$ cat config.mk
export PLATFORM = ihp-sg13g2
export DESIGN_NAME = noc_inport_handshake_adapter
export DESIGN_NICKNAME = d
export VERILOG_FILES = /design/src/rtl/noc_adapter_pkg.sv /design/src/rtl/noc_adapter_fifo2.sv /design/src/rtl/noc_inport_handshake_adapter.sv
export SDC_FILE = /design/constraint.sdc
export NUM_CORES = 1
export LEC_CHECK = 0
export BUFFER_PORTS_ARGS = -buffer_cell sg13g2_buf_2
export CAP_MARGIN = 30
export CORE_UTILIZATION = 25
export CTS_CLUSTER_DIAMETER = 120
export DETAILED_ROUTE_END_ITERATION = 8
export PLACE_DENSITY = 0.52
export SLEW_MARGIN = 30
export SYNTH_ARGS = -nofsm -noshare
export SYNTH_HDL_FRONTEND = slang
export SYNTH_SLANG_ARGS = --single-unit
export TNS_END_PERCENT = 20
$ cat constraint.sdc
create_clock -name clk -period 1.05 [get_ports clk]
set_clock_uncertainty 0.2 [all_clocks]
set_input_delay 0.0525 -clock clk [delete_from_list [all_inputs] [get_ports clk]]
set_output_delay 0.0525 -clock clk [all_outputs]
set_load 0.01 [all_outputs]
$ cat src/rtl/noc_adapter_pkg.sv
// noc_adapter_pkg: constants shared by the NoC injection and ejection adapters
package noc_adapter_pkg;
    localparam int ADAPTER_BUF_DEPTH = 2;
    localparam int AVAIL_DEASSERT_WINDOW = 2;
    typedef logic [1:0] fifo_count_t;
endpackage

$ cat src/rtl/noc_adapter_fifo2.sv
// noc_adapter_fifo2: two-entry register FIFO with push/pop, occupancy count and head
module noc_adapter_fifo2
    import noc_adapter_pkg::*;
#(
    parameter int DataWidth = 64
) (
    input  logic                 clk,
    input  logic                 rst,
    input  logic                 push,
    input  logic                 pop,
    input  logic [DataWidth-1:0] wdata,
    output logic [DataWidth-1:0] head,
    output fifo_count_t          count
);
    logic [DataWidth-1:0] mem [ADAPTER_BUF_DEPTH];
    logic wr;
    logic rd;

    // storage is not reset; the count alone decides which entries are live
    always_ff @(posedge clk) begin
        if (push) mem[wr] <= wdata;
    end

    // pointers toggle between the two entries; count tracks push minus pop
    always_ff @(posedge clk) begin
        if (rst) begin
            wr    <= 1'b0;
            rd    <= 1'b0;
            count <= '0;
        end else begin
            if (push) wr <= ~wr;
            if (pop) rd <= ~rd;
            count <= count + fifo_count_t'(push) - fifo_count_t'(pop);
        end
    end

    assign head = mem[rd];
endmodule

$ cat src/rtl/noc_inport_handshake_adapter.sv
// noc_inport_handshake_adapter: valid/ready stream to NoC avail/valid injection port
module noc_inport_handshake_adapter
    import noc_adapter_pkg::*;
#(
    parameter int DataWidth = 64,
    parameter int BufDepth  = ADAPTER_BUF_DEPTH
) (
    input  logic                 clk,
    input  logic                 rst,
    input  logic [DataWidth-1:0] data_i,
    input  logic                 data_valid_i,
    output logic                 ready_o,
    output logic [DataWidth-1:0] data_o,
    output logic                 data_valid_o,
    input  logic                 avail_i
);
    logic                 avail_q;
    logic                 push;
    logic                 pop;
    logic [DataWidth-1:0] head;
    fifo_count_t          count;

    assign ready_o = !rst && (count < fifo_count_t'(BufDepth));
    assign push    = data_valid_i && ready_o;
    assign pop     = avail_q && (count != '0);

    noc_adapter_fifo2 #(.DataWidth(DataWidth)) u_fifo (
        .clk   (clk),
        .rst   (rst),
        .push  (push),
        .pop   (pop),
        .wdata (data_i),
        .head  (head),
        .count (count)
    );

    // launch only on the registered avail sample, bounding valids after avail drops to two
    always_ff @(posedge clk) begin
        if (rst) begin
            avail_q      <= 1'b0;
            data_valid_o <= 1'b0;
            data_o       <= '0;
        end else begin
            avail_q      <= avail_i;
            data_valid_o <= pop;
            if (pop) data_o <= head;
        end
    end
endmodule

# Word level (Yosys, flattened, before mapping)
# Memories as Yosys holds them, arrays and structs flattened. A register that Yosys moved wholly into a read port is not among the register bits.
# Index checks and enable logic that the tools add are counted.
# Widths: inputs -> output; s select.
# word_totals
regBits	6
ramBits	128
in_bits	68
wordCells	18
memories	1
# memory_table
memory	depth	word_bits	rd	rd_ports_with_merged_regs	wr	line	text
u_fifo.mem	2	64	1	1	1	noc_adapter_fifo2.sv:15	logic [DataWidth-1:0] mem [ADAPTER_BUF_DEPTH];
# classes
add_sub_neg	2
magnitude_cmp	1
muxes	2
bitwise_logic	2
n_reduce_logical	5
# ops
op	n
$logic_and 1x1->1	3
$add 2x1->2	1
$lt 2x2->1 const B	1
$mux 1	2
$not 1->1	2
$reduce_bool 2->1	1
$sub 2x1->2	1
$logic_not 1->1	1

# Depth between registers and ports, before layout
# Gate-level depths: netlist of the first run.
# depth
word_depth	5
mapped_depth	6

# Cells and area by module
# A second synthesis of the first run with hierarchy kept.
# hier_totals
hier_cells	651
area_unflattened_um2	16621.7
# by_module_without_submodules
mod	instances	cells_per_inst	area_each_um2
noc_adapter_fifo2	1	364	10782.9
noc_inport_handshake_adapter	1	287	5838.7

# Worst setup path after synthesis of the first run
# OpenSTA, ideal clock, no wires.
# synth_path
kind	flip-flop to flip-flop
from	register u_fifo.count[1]
to	memory u_fifo.mem[1][10]
setup_ns	0.122
arrival_time_ns	0.798
setup_slack_ns	-0.069
stages_incl_launch_ff	6
path_buffers	2
cell_sequence	dfrbpq_1 nand2b_2 nor3_2 buf_8 buf_16 mux2_1
# synth_via
elab_chain_len	5
# synth_lines
item	line	text
start: declaration	noc_adapter_fifo2.sv:13	output fifo_count_t count
start signal: assignment	noc_adapter_fifo2.sv:33	count <= count + fifo_count_t'(push) - fifo_count_t'(pop);
$lt 2x2->1	noc_inport_handshake_adapter.sv:23	assign ready_o = !rst && (count < fifo_count_t'(BufDepth));
$logic_and 1x1->1	noc_inport_handshake_adapter.sv:23	
$logic_and 1x1->1	noc_inport_handshake_adapter.sv:24	assign push = data_valid_i && ready_o;
$mux 1	noc_adapter_fifo2.sv:21	if (push) mem[wr] <= wdata;
$mux 1 (not written as such)	noc_adapter_fifo2.sv:21	
end: declaration	noc_adapter_fifo2.sv:15	
# Every way passes these cells.

# Worst setup path in the final report of the first run
# layout_path
from	register u_fifo.count[1]
to	register data_o[20] (read register of u_fifo.mem)
# layout_via
elab_chain_len	2
# layout_lines
item	line	text
$reduce_bool 2->1	noc_inport_handshake_adapter.sv:25	assign pop = avail_q && (count != '0);
$logic_and 1x1->1	noc_inport_handshake_adapter.sv:25	
end: declaration	noc_inport_handshake_adapter.sv:13	output logic [DataWidth-1:0] data_o,
# Every way passes these cells.
# A chain may end at the register's enable or synchronous reset.

==> metrics, run 1 <==
synthesized flop and latch total 198; Fin. Hold Viols 8; RD Place Congestion 0.492; Fmax 817 MHz; Die ar. 0.0832 sq mm; Critical Path Fanout Max 7; accumulated negative setup slack -20970 ps; Metal3 WL post-DR 13500 microns; net switching power 3.67 mW; fraction of layout instances using a drive strength above 1 25.3%; core area 0.0631 sq mm; synth-to-layout area growth 43.6%; largest net degree at the start of global routing 17; first-pass GRT wire length 45100 microns; Hold WC Path Type in2reg; DIE WIDTH 289 microns; min cycle time layout 1220 ps; Wirelength per Cell 25.4 microns; max-fanout violation count 1; drt first-iter violations 211; static leakage 2700 nW; Hold Slack -57.2 ps; total grt overflow 0; period utilization 117%; Max Cap Viol 0; normalized max-slew margin 91.6%; design area 0.0231 sq mm; root buf cell buf_8; total number of clock tree sinks 198; Gate power share 11.7%; vias in the first global route 6391; drt via density 4.91; H-tree lvl count 5; mean post-synth cell area 24.8 sq um; Clock Tree Buf Depth 3; Nets 1243; final core occ 36.6%; outcome complete, but fails checks; kind of critical path reg2reg; CTS tree built; initial antenna violation count 0; Crit path required time 1110 ps; clock share of power 30.9%; synth unique cells 20; CTS Buf Count 49; die height 289 microns; final slew viol count 0; YS warnings 1; Worst Tran Pin Value 212 ps; placed inst area 0.0191 sq mm; CP Launch Type register; failing checks hold timing, fanout limit, setup timing; peak supply drop 7.58 mV; Pint 18.6 mW; final setup margin -174 ps; final setup vio count 194; # rows 66; detailed-route via count 5789; Initial Util 25.5%; DP HPWL 22100 microns; PD cells 966 mW/mm^2; register share of total power 57.3%; Reg area 0.00970 sq mm; Primary FF master, synth dfrbpq_1; WL final 30000 microns; Seq/Total Area, Yosys 60.4%; # DRC 0; mapped cell area 0.0161 sq mm; gr usage total 4.75%; Metal4 wire length 51 microns; multi-input combinational cell area 0.00549 sq mm; CP Data Arrival Time 1290 ps; worst reg2reg setup slack -170 ps; ANT nets after route 0; Syn Inst Count 647; RSZ-0062 raised after global routing true; Tapcells 0; crit path capture type register; Port-buffer cells 133; First-pass DRT Iterations 4; clock latency on the worst-skew pair 380 ps; # IOs 134; WL Metal2 16400 microns; dpl ws -210 ps; switching part of the total power 16.5%; Ant. Diodes 0; Layout fillers 3896; clk slew on worst S/H paths 30 ps
[per-stage QoR]
stage	instances	power, mW
final	1180	22.3
after CTS	1162	22.4
after global placement	1024	15.1
after global routing	1180	23.2
after detailed placement	1024	15.1
after floorplan	844	14.4
[Yosys cell counts (2+ instances only)]
master	instances	area share [%]
nor2_1	69	3.1
dfrbpq_1	198	60
nor2b_1	67	3.8
buf_8	13	1.9
nor3_2	2	0.20
o21ai_1	2	0.11
nor3_1	64	3.6
buf_2	5	0.28
buf_16	12	3.4
buf_4	6	0.54
buf_1	8	0.36
mux2_1	193	22
[registers in the layout, indices dropped and copies added, names as in the netlist]
| signal | cells |
|---|---|
| u_fifo.mem | 128 |
| data_o | 64 |
| u_fifo.count | 2 |
| avail_q | 1 |
| data_valid_o | 1 |
| u_fifo.rd | 1 |
| u_fifo.wr | 1 |
[logic make-up (layout without fill, tap and decap cells)]
group | after synthesis | in the layout | synth area share, %
AO/OA/AOI/OAI | 4 | 4 | 0.237
XOR/XNOR | 2 | 2 | 0.181
buffers and inverters | 45 | 381 | 6.52
flip-flops | 198 | 198 | 60.4
multiplexers | 193 | 193 | 21.8
other | 1 | 198 | 0.0452
AND/OR/NAND/NOR | 204 | 204 | 10.9
[layer usage]
| metal | up-vias | GRT usage [%] | part of all wire [%] |
|---|---|---|---|
| Metal4 | 0 | 0 | 0.17 |
| Metal2 | 2518 | 11.3 | 55 |
| Metal5 | - | 0 | 0 |
| Metal3 | 13 | 8.00 | 45 |
| Metal1 | 3258 | - | - |
[layout by cell type, fill, tap and decap left out]
master         count
o21ai_1            2
inv_1              7
nand2b_2           1
buf_1             34
buf_16            41
nor3_2            12
nand2b_1           1
xor2_1             1
nor2_1            62
nor3_1            54
buf_8             66
dlygate4sd3_1     85
buf_2            147
dlygate4sd2_1      1
nor2b_1           45
tiehi            198
mux2_1           193
a22oi_1            1
dfrbpq_1         196
a21oi_1            1
xnor2_1            1
nor2_2             7
nor2b_2           22
dfrbpq_2           2
[worst paths after layout]
| path | start | endpoint | depth (start not counted) |
|---|---|---|---|
| min | rst | u_fifo.mem[0][39]$_DFFE_PP_ | 4 |
| min reg2reg | data_o[56]$_SDFFE_PP0P_ | data_o[56]$_SDFFE_PP0P_ | 2 |
| max | u_fifo.count[1]$_SDFF_PP0_ | data_o[20]$_SDFFE_PP0P_ | 8 |
| max reg2reg | u_fifo.count[1]$_SDFF_PP0_ | data_o[20]$_SDFFE_PP0P_ | 8 |
[critical path: stages, from the launching register on]
cell,delay [ps]
dfrbpq_2,180
buf_1,70
o21ai_1,130
buf_1,120
buf_8,110
buf_2,90
buf_8,70
nor2b_1,90
nor3_1,40
[area by class of cell]
cell class                 instances  area share, %
inverter                           1         0.0236
multi-input combinational        403           23.8
clock inverter                     6          0.142
timing repair buffer             324           21.2
tie                              198           6.23
clock buffer                      50           6.55
sequential                       198           42.1
[power groups by stage]
stage                     combinational [mW]  clock, mW  sequential (mW)
after floorplan                         1.71          0             12.7
after global placement                  2.23          0             12.9
after detailed placement                2.23          0             12.9
after CTS                               2.56       7.07             12.8
after global routing                    2.86       7.40             12.9
final                                   2.62       6.89             12.8
[repair_timing]
action | 4_1_cts | 5_1_grt
setup buffers | 9 | 6
hold endpoints to repair | 139 | 29
endpoints found under the setup margin | 195 | 196
pin swaps | 18 | 10
resized for setup | 65 | 30
hold buffers | 74 | 12
Power figures use the tool's default switching activity.
==> inputs of run 2 (changes only) <==
--- a/config.mk
+++ b/config.mk
@@ -8,9 +8,12 @@
 export BUFFER_PORTS_ARGS = -buffer_cell sg13g2_buf_2
 export CAP_MARGIN = 30
 export CORE_UTILIZATION = 25
+export CTS_BUF_LIST = sg13g2_buf_4 sg13g2_buf_8 sg13g2_buf_16
 export CTS_CLUSTER_DIAMETER = 120
 export DETAILED_ROUTE_END_ITERATION = 8
+export HOLD_SLACK_MARGIN = 0.03
 export PLACE_DENSITY = 0.52
+export SKIP_LAST_GASP = 1
 export SLEW_MARGIN = 30
 export SYNTH_ARGS = -nofsm -noshare
 export SYNTH_HDL_FRONTEND = slang
==> run 2 against run 1 <==
The flow still finishes with violations (hold timing, fanout limit, setup timing). First-iteration DRC count is 4.7% lower. Register-to-register slack hardly changed. Maximum frequency hardly changed. Sequential power hardly changed. Count of clock-buffer cells in the layout is 1 lower. Via count is 1.9% higher. Sequential share of layout area is 0.96 points lower. Worst setup slack better by 0.52 ps. Cell area is 2.3% higher. Core utilization is 0.84 points higher. Worst hold slack worse by 11 ps.
==> metrics, run 2 (synthesis gave the netlist of run 1 again) <==
outcome complete, but fails checks; failing checks hold timing, fanout limit, setup timing; Critical Path Fanout Max 7; initial antenna violation count 0; static leakage 2680 nW; RSZ-0062 raised after global routing true; Tapcells 0; DP HPWL 22100 microns; ANT nets after route 0; drt first-iter violations 201; fraction of layout instances using a drive strength above 1 22.5%; Fin. Hold Viols 8; first-pass GRT wire length 46200 microns; WL final 30100 microns; final setup vio count 195; total grt overflow 0; WL Metal2 16400 microns; biggest regs u_fifo.mem (128), data_o (64), u_fifo.count (2); commonest non-fill, non-tap cell in the layout tiehi; clk slew on worst S/H paths 30 ps; CP Launch Type register; gr usage total 4.83%; min cycle time layout 1220 ps; Metal3 WL post-DR 13600 microns; most frequent cells in the layout tiehi (198), dfrbpq_1 (197), mux2_1 (193), buf_2 (143), dlygate4sd3_1 (131); Clock Tree Buf Depth 3; die height 289 microns; CP Data Arrival Time 1270 ps; Metal4 wire length 51 microns; Biggest register u_fifo.mem; peak supply drop 10.2 mV; Worst Tran Pin Value 192 ps; design area 0.0236 sq mm; kind of critical path reg2reg; root buf cell buf_8; Port-buffer cells 133; Max Cap Viol 0; Fmax 818 MHz; final slew viol count 0; placed inst area 0.0191 sq mm; Initial Util 25.5%; CTS Buf Count 49; number of flip-flops in the largest register 128; RD Place Congestion 0.492; Hold Slack -68.2 ps; total number of clock tree sinks 198; largest net degree at the start of global routing 17; core area 0.0631 sq mm; Nets 1288; detailed-route via count 5897; synth-to-layout area growth 46.9%; total power 22.3 mW; # DRC 0; First-pass DRT Iterations 4; final setup margin -173 ps; # rows 66; period utilization 116%; max-fanout violation count 1; Ant. Diodes 0; vias in the first global route 6624; Hold WC Path Type in2reg; H-tree lvl count 5; normalized max-slew margin 92.3%; PD cells 946 mW/mm^2; DIE WIDTH 289 microns; Wirelength per Cell 24.6 microns; # IOs 134; Layout fillers 3857; Die ar. 0.0832 sq mm; dpl ws -210 ps; drt via density 4.81; clock latency on the worst-skew pair 380 ps; CTS tree built; crit path capture type register; Crit path required time 1100 ps
## run 2: metal layers
| metal | up-vias | track usage (%) | part of all wire (%) |
|---|---|---|---|
| Metal5 | - | 0 | 0 |
| Metal2 | 2539 | 11.5 | 55 |
| Metal4 | 0 | 0 | 0.17 |
| Metal3 | 10 | 8.12 | 45 |
| Metal1 | 3348 | - | - |
## run 2: final timing paths
path              slack (ps)                        from  cells past startpoint                     endpoint
hold / removal           -70                         rst                      4  u_fifo.mem[0][39]$_DFFE_PP_
hold reg to reg          100      data_o[6]$_SDFFE_PP0P_                      2       data_o[6]$_SDFFE_PP0P_
setup reg to reg        -170  u_fifo.count[1]$_SDFF_PP0_                      8      data_o[11]$_SDFFE_PP0P_
setup / recovery        -170  u_fifo.count[1]$_SDFF_PP0_                      8      data_o[11]$_SDFFE_PP0P_
## run 2: power breakdown
part / internal (mW) / switching, mW
clock network: 4.55 / 2.35
logic: 1.85 / 0.821
registers: 12.3 / 0.507
total: 18.7 / 3.67
## run 2: area by class of cell
type | instances | area (sq um) | share of cell area [%]
Clock inverter | 7 | 38.1 | 0.161
Clock buffer | 49 | 1500 | 6.37
Inverter | 1 | 5.44 | 0.0231
Tie cell | 198 | 1440 | 6.09
Sequential cell | 198 | 9700 | 41.1
Multi-Input combinational cell | 403 | 5420 | 23.0
Timing Repair Buffer | 369 | 5490 | 23.3
## run 2: metrics by stage
step	std cells	utilization [%]	setup TNS (ps)
after global routing	1225	37.4	-31320
after detailed placement	1024	30.2	-27230
final	1225	37.4	-21810
after floorplan	844	-	-7070
after CTS	1216	37.0	-24250
after global placement	1024	30.2	-26810
## run 2: timing repair
action / CTS / global route
hold buffers: 128 / 3
hold endpoints to repair: 144 / 46
resized for setup: 54 / 12
setup buffers: 9 / 6
setup endpoints to repair: 195 / 196
pin swaps: 14 / 4
## run 2: critical path, stage by stage (launching register included)
cell and delay [ps]:
dfrbpq_2 180, buf_1 60, o21ai_1 130, buf_1 120
buf_8 100, buf_8 90, buf_1 80, nor2_1 50
nor3_1 70
==> inputs of run 3 (changes only) <==
--- a/config.mk
+++ b/config.mk
@@ -11,8 +11,9 @@
 export CTS_BUF_LIST = sg13g2_buf_4 sg13g2_buf_8 sg13g2_buf_16
 export CTS_CLUSTER_DIAMETER = 120
 export DETAILED_ROUTE_END_ITERATION = 8
+export GPL_TIMING_DRIVEN = 0
 export HOLD_SLACK_MARGIN = 0.03
-export PLACE_DENSITY = 0.52
+export PLACE_DENSITY = 0.51
 export SKIP_LAST_GASP = 1
 export SLEW_MARGIN = 30
 export SYNTH_ARGS = -nofsm -noshare
==> constraint.sdc (replaced) <==
create_clock -name clk -period 1.45 [get_ports clk]
set_clock_uncertainty 0.2 [all_clocks]
set_input_delay 0.0725 -clock clk [delete_from_list [all_inputs] [get_ports clk]]
set_output_delay 0.0725 -clock clk [all_outputs]
set_load 0.01 [all_outputs]
==> run 3 against run 2 <==
The run ends with hold timing, fanout limit unresolved. Maximum frequency is 14% lower. Global-route usage is 0.55 points higher. Register-to-register slack better by 190 ps. Largest power group unchanged. Critical path type unchanged. Cell count decreased by 3.6%. Clock power fell by 27%. First-iteration DRC count fell by 36%. Routed wire length up 9.6%. Worst setup slack improved by 190 ps. Sequential power is 28% lower. Count of clock-buffer cells in the layout unchanged.
==> metrics, run 3 (synthesis gave the netlist of run 1 again) <==
total number of clock tree sinks 198; RSZ-0062 raised after global routing true; Tapcells 0; final setup margin 22.0 ps; dpl ws -943 ps; number of flip-flops in the largest register 128; outcome complete, but fails checks; Fin. Hold Viols 1; Ant. Diodes 0; Non-Filler Instances 1181; final setup vio count 0; DP HPWL 24700 microns; total power 16.1 mW; min cycle time layout 1430 ps; DIE WIDTH 289 microns; Hold WC Path Type in2reg; largest net degree at the start of global routing 17; static leakage 2710 nW; final core occ 35.7%; crit path capture type register; normalized max-slew margin 87.5%; Port-buffer cells 132; CP Data Arrival Time 1490 ps; synth-to-layout area growth 40.3%; clock latency on the worst-skew pair 390 ps; peak supply drop 5.85 mV; biggest regs u_fifo.mem (128), data_o (64), u_fifo.count (2); Nets 1245; WL final 33000 microns; drt first-iter violations 128; kind of critical path reg2reg; max-fanout violation count 1; accumulated negative setup slack 0 ps; root buf cell buf_8; die height 289 microns; fraction of layout instances using a drive strength above 1 21.0%; gr usage total 5.37%; # rows 66; Layout fillers 3949; CTS Buf Count 49; Worst Tran Pin Value 314 ps; failing checks hold timing, fanout limit; PD cells 714 mW/mm^2; initial antenna violation count 0; first-pass GRT wire length 50400 microns; RD Place Congestion 0.500; Clock Tree Buf Depth 3; Max Cap Viol 0; vias in the first global route 6807; Crit path required time 1510 ps; most frequent cells in the layout dfrbpq_1 (198), tiehi (198), mux2_1 (193), buf_2 (140), dlygate4sd3_1 (106); CTS tree built; First-pass DRT Iterations 4; design area 0.0225 sq mm; total grt overflow 0; Hold Slack -12.9 ps; Wirelength per Cell 28.0 microns; worst reg2reg setup slack 20 ps; ANT nets after route 0; clk slew on worst S/H paths 30 ps; period utilization 98.5%; Initial Util 25.5%; # IOs 134; core area 0.0631 sq mm; Fmax 700 MHz; Die ar. 0.0832 sq mm; drt via density 4.95; Critical Path Fanout Max 5; final slew viol count 0; detailed-route via count 5848; placed insts 1019; placed inst area 0.0190 sq mm; CP Launch Type register; Biggest register u_fifo.mem; # DRC 0; H-tree lvl count 5
## run 3: cell types whose count changed in the layout (fill, tap and decap cells not counted), sizes merged
cell,delta
inv,-1
dlygate4sd3,-25
buf,-18
## run 3: cell type report
class | instances | area (sq um) | area share (%)
timing repair buffer | 282 | 3510 | 15.6
inverter | 1 | 5.44 | 0.0241
sequential | 198 | 9700 | 43.0
clock inverter | 6 | 32.7 | 0.145
buffer | 44 | 1040 | 4.62
clock buffer | 49 | 1500 | 6.67
multi-input combinational | 403 | 5320 | 23.6
tie | 198 | 1440 | 6.37
## run 3: path summary, 6_finish.rpt
check,startpoint,to,depth (start not counted)
worst max-delay path,u_fifo.count[1]$_SDFF_PP0_,u_fifo.mem[0][1]$_DFFE_PP_,5
worst min-delay path,rst,data_o[40]$_SDFFE_PP0P_,3
worst max register to register,u_fifo.count[1]$_SDFF_PP0_,u_fifo.mem[0][1]$_DFFE_PP_,5
worst min register to register,data_o[7]$_SDFFE_PP0P_,data_o[7]$_SDFFE_PP0P_,2
## run 3: repair_timing
item / 4_1_cts / 5_1_grt
hold endpoints to repair: 144 / 5
hold buffers: 101 / 5
setup buffers: 1 / 0
setup endpoints to repair: 183 / 151
pin swaps: 1 / 1
resized for setup: 38 / 20
## run 3: critical path, stage by stage, from the launching register on
cell and delay [ps]:
dfrbpq_1 200, nand2b_2 140, nor3_2 100, buf_8 120
mux2_1 160, dlygate4sd3_1 380
## run 3: power by group
part           total (mW)  internal (mW)  switching, mW
clock network        5.01           3.29           1.72
registers            9.24           8.87          0.364
logic                1.84           1.25          0.589
total                16.1           13.4           2.67
## run 3: per-layer routing
metal	global-route usage, %	vias up	wire [microns]
Metal3	9.27	10	15500
Metal4	0	0	48
Metal2	12.5	2586	17400
Metal5	0	-	0
Metal1	-	3252	-
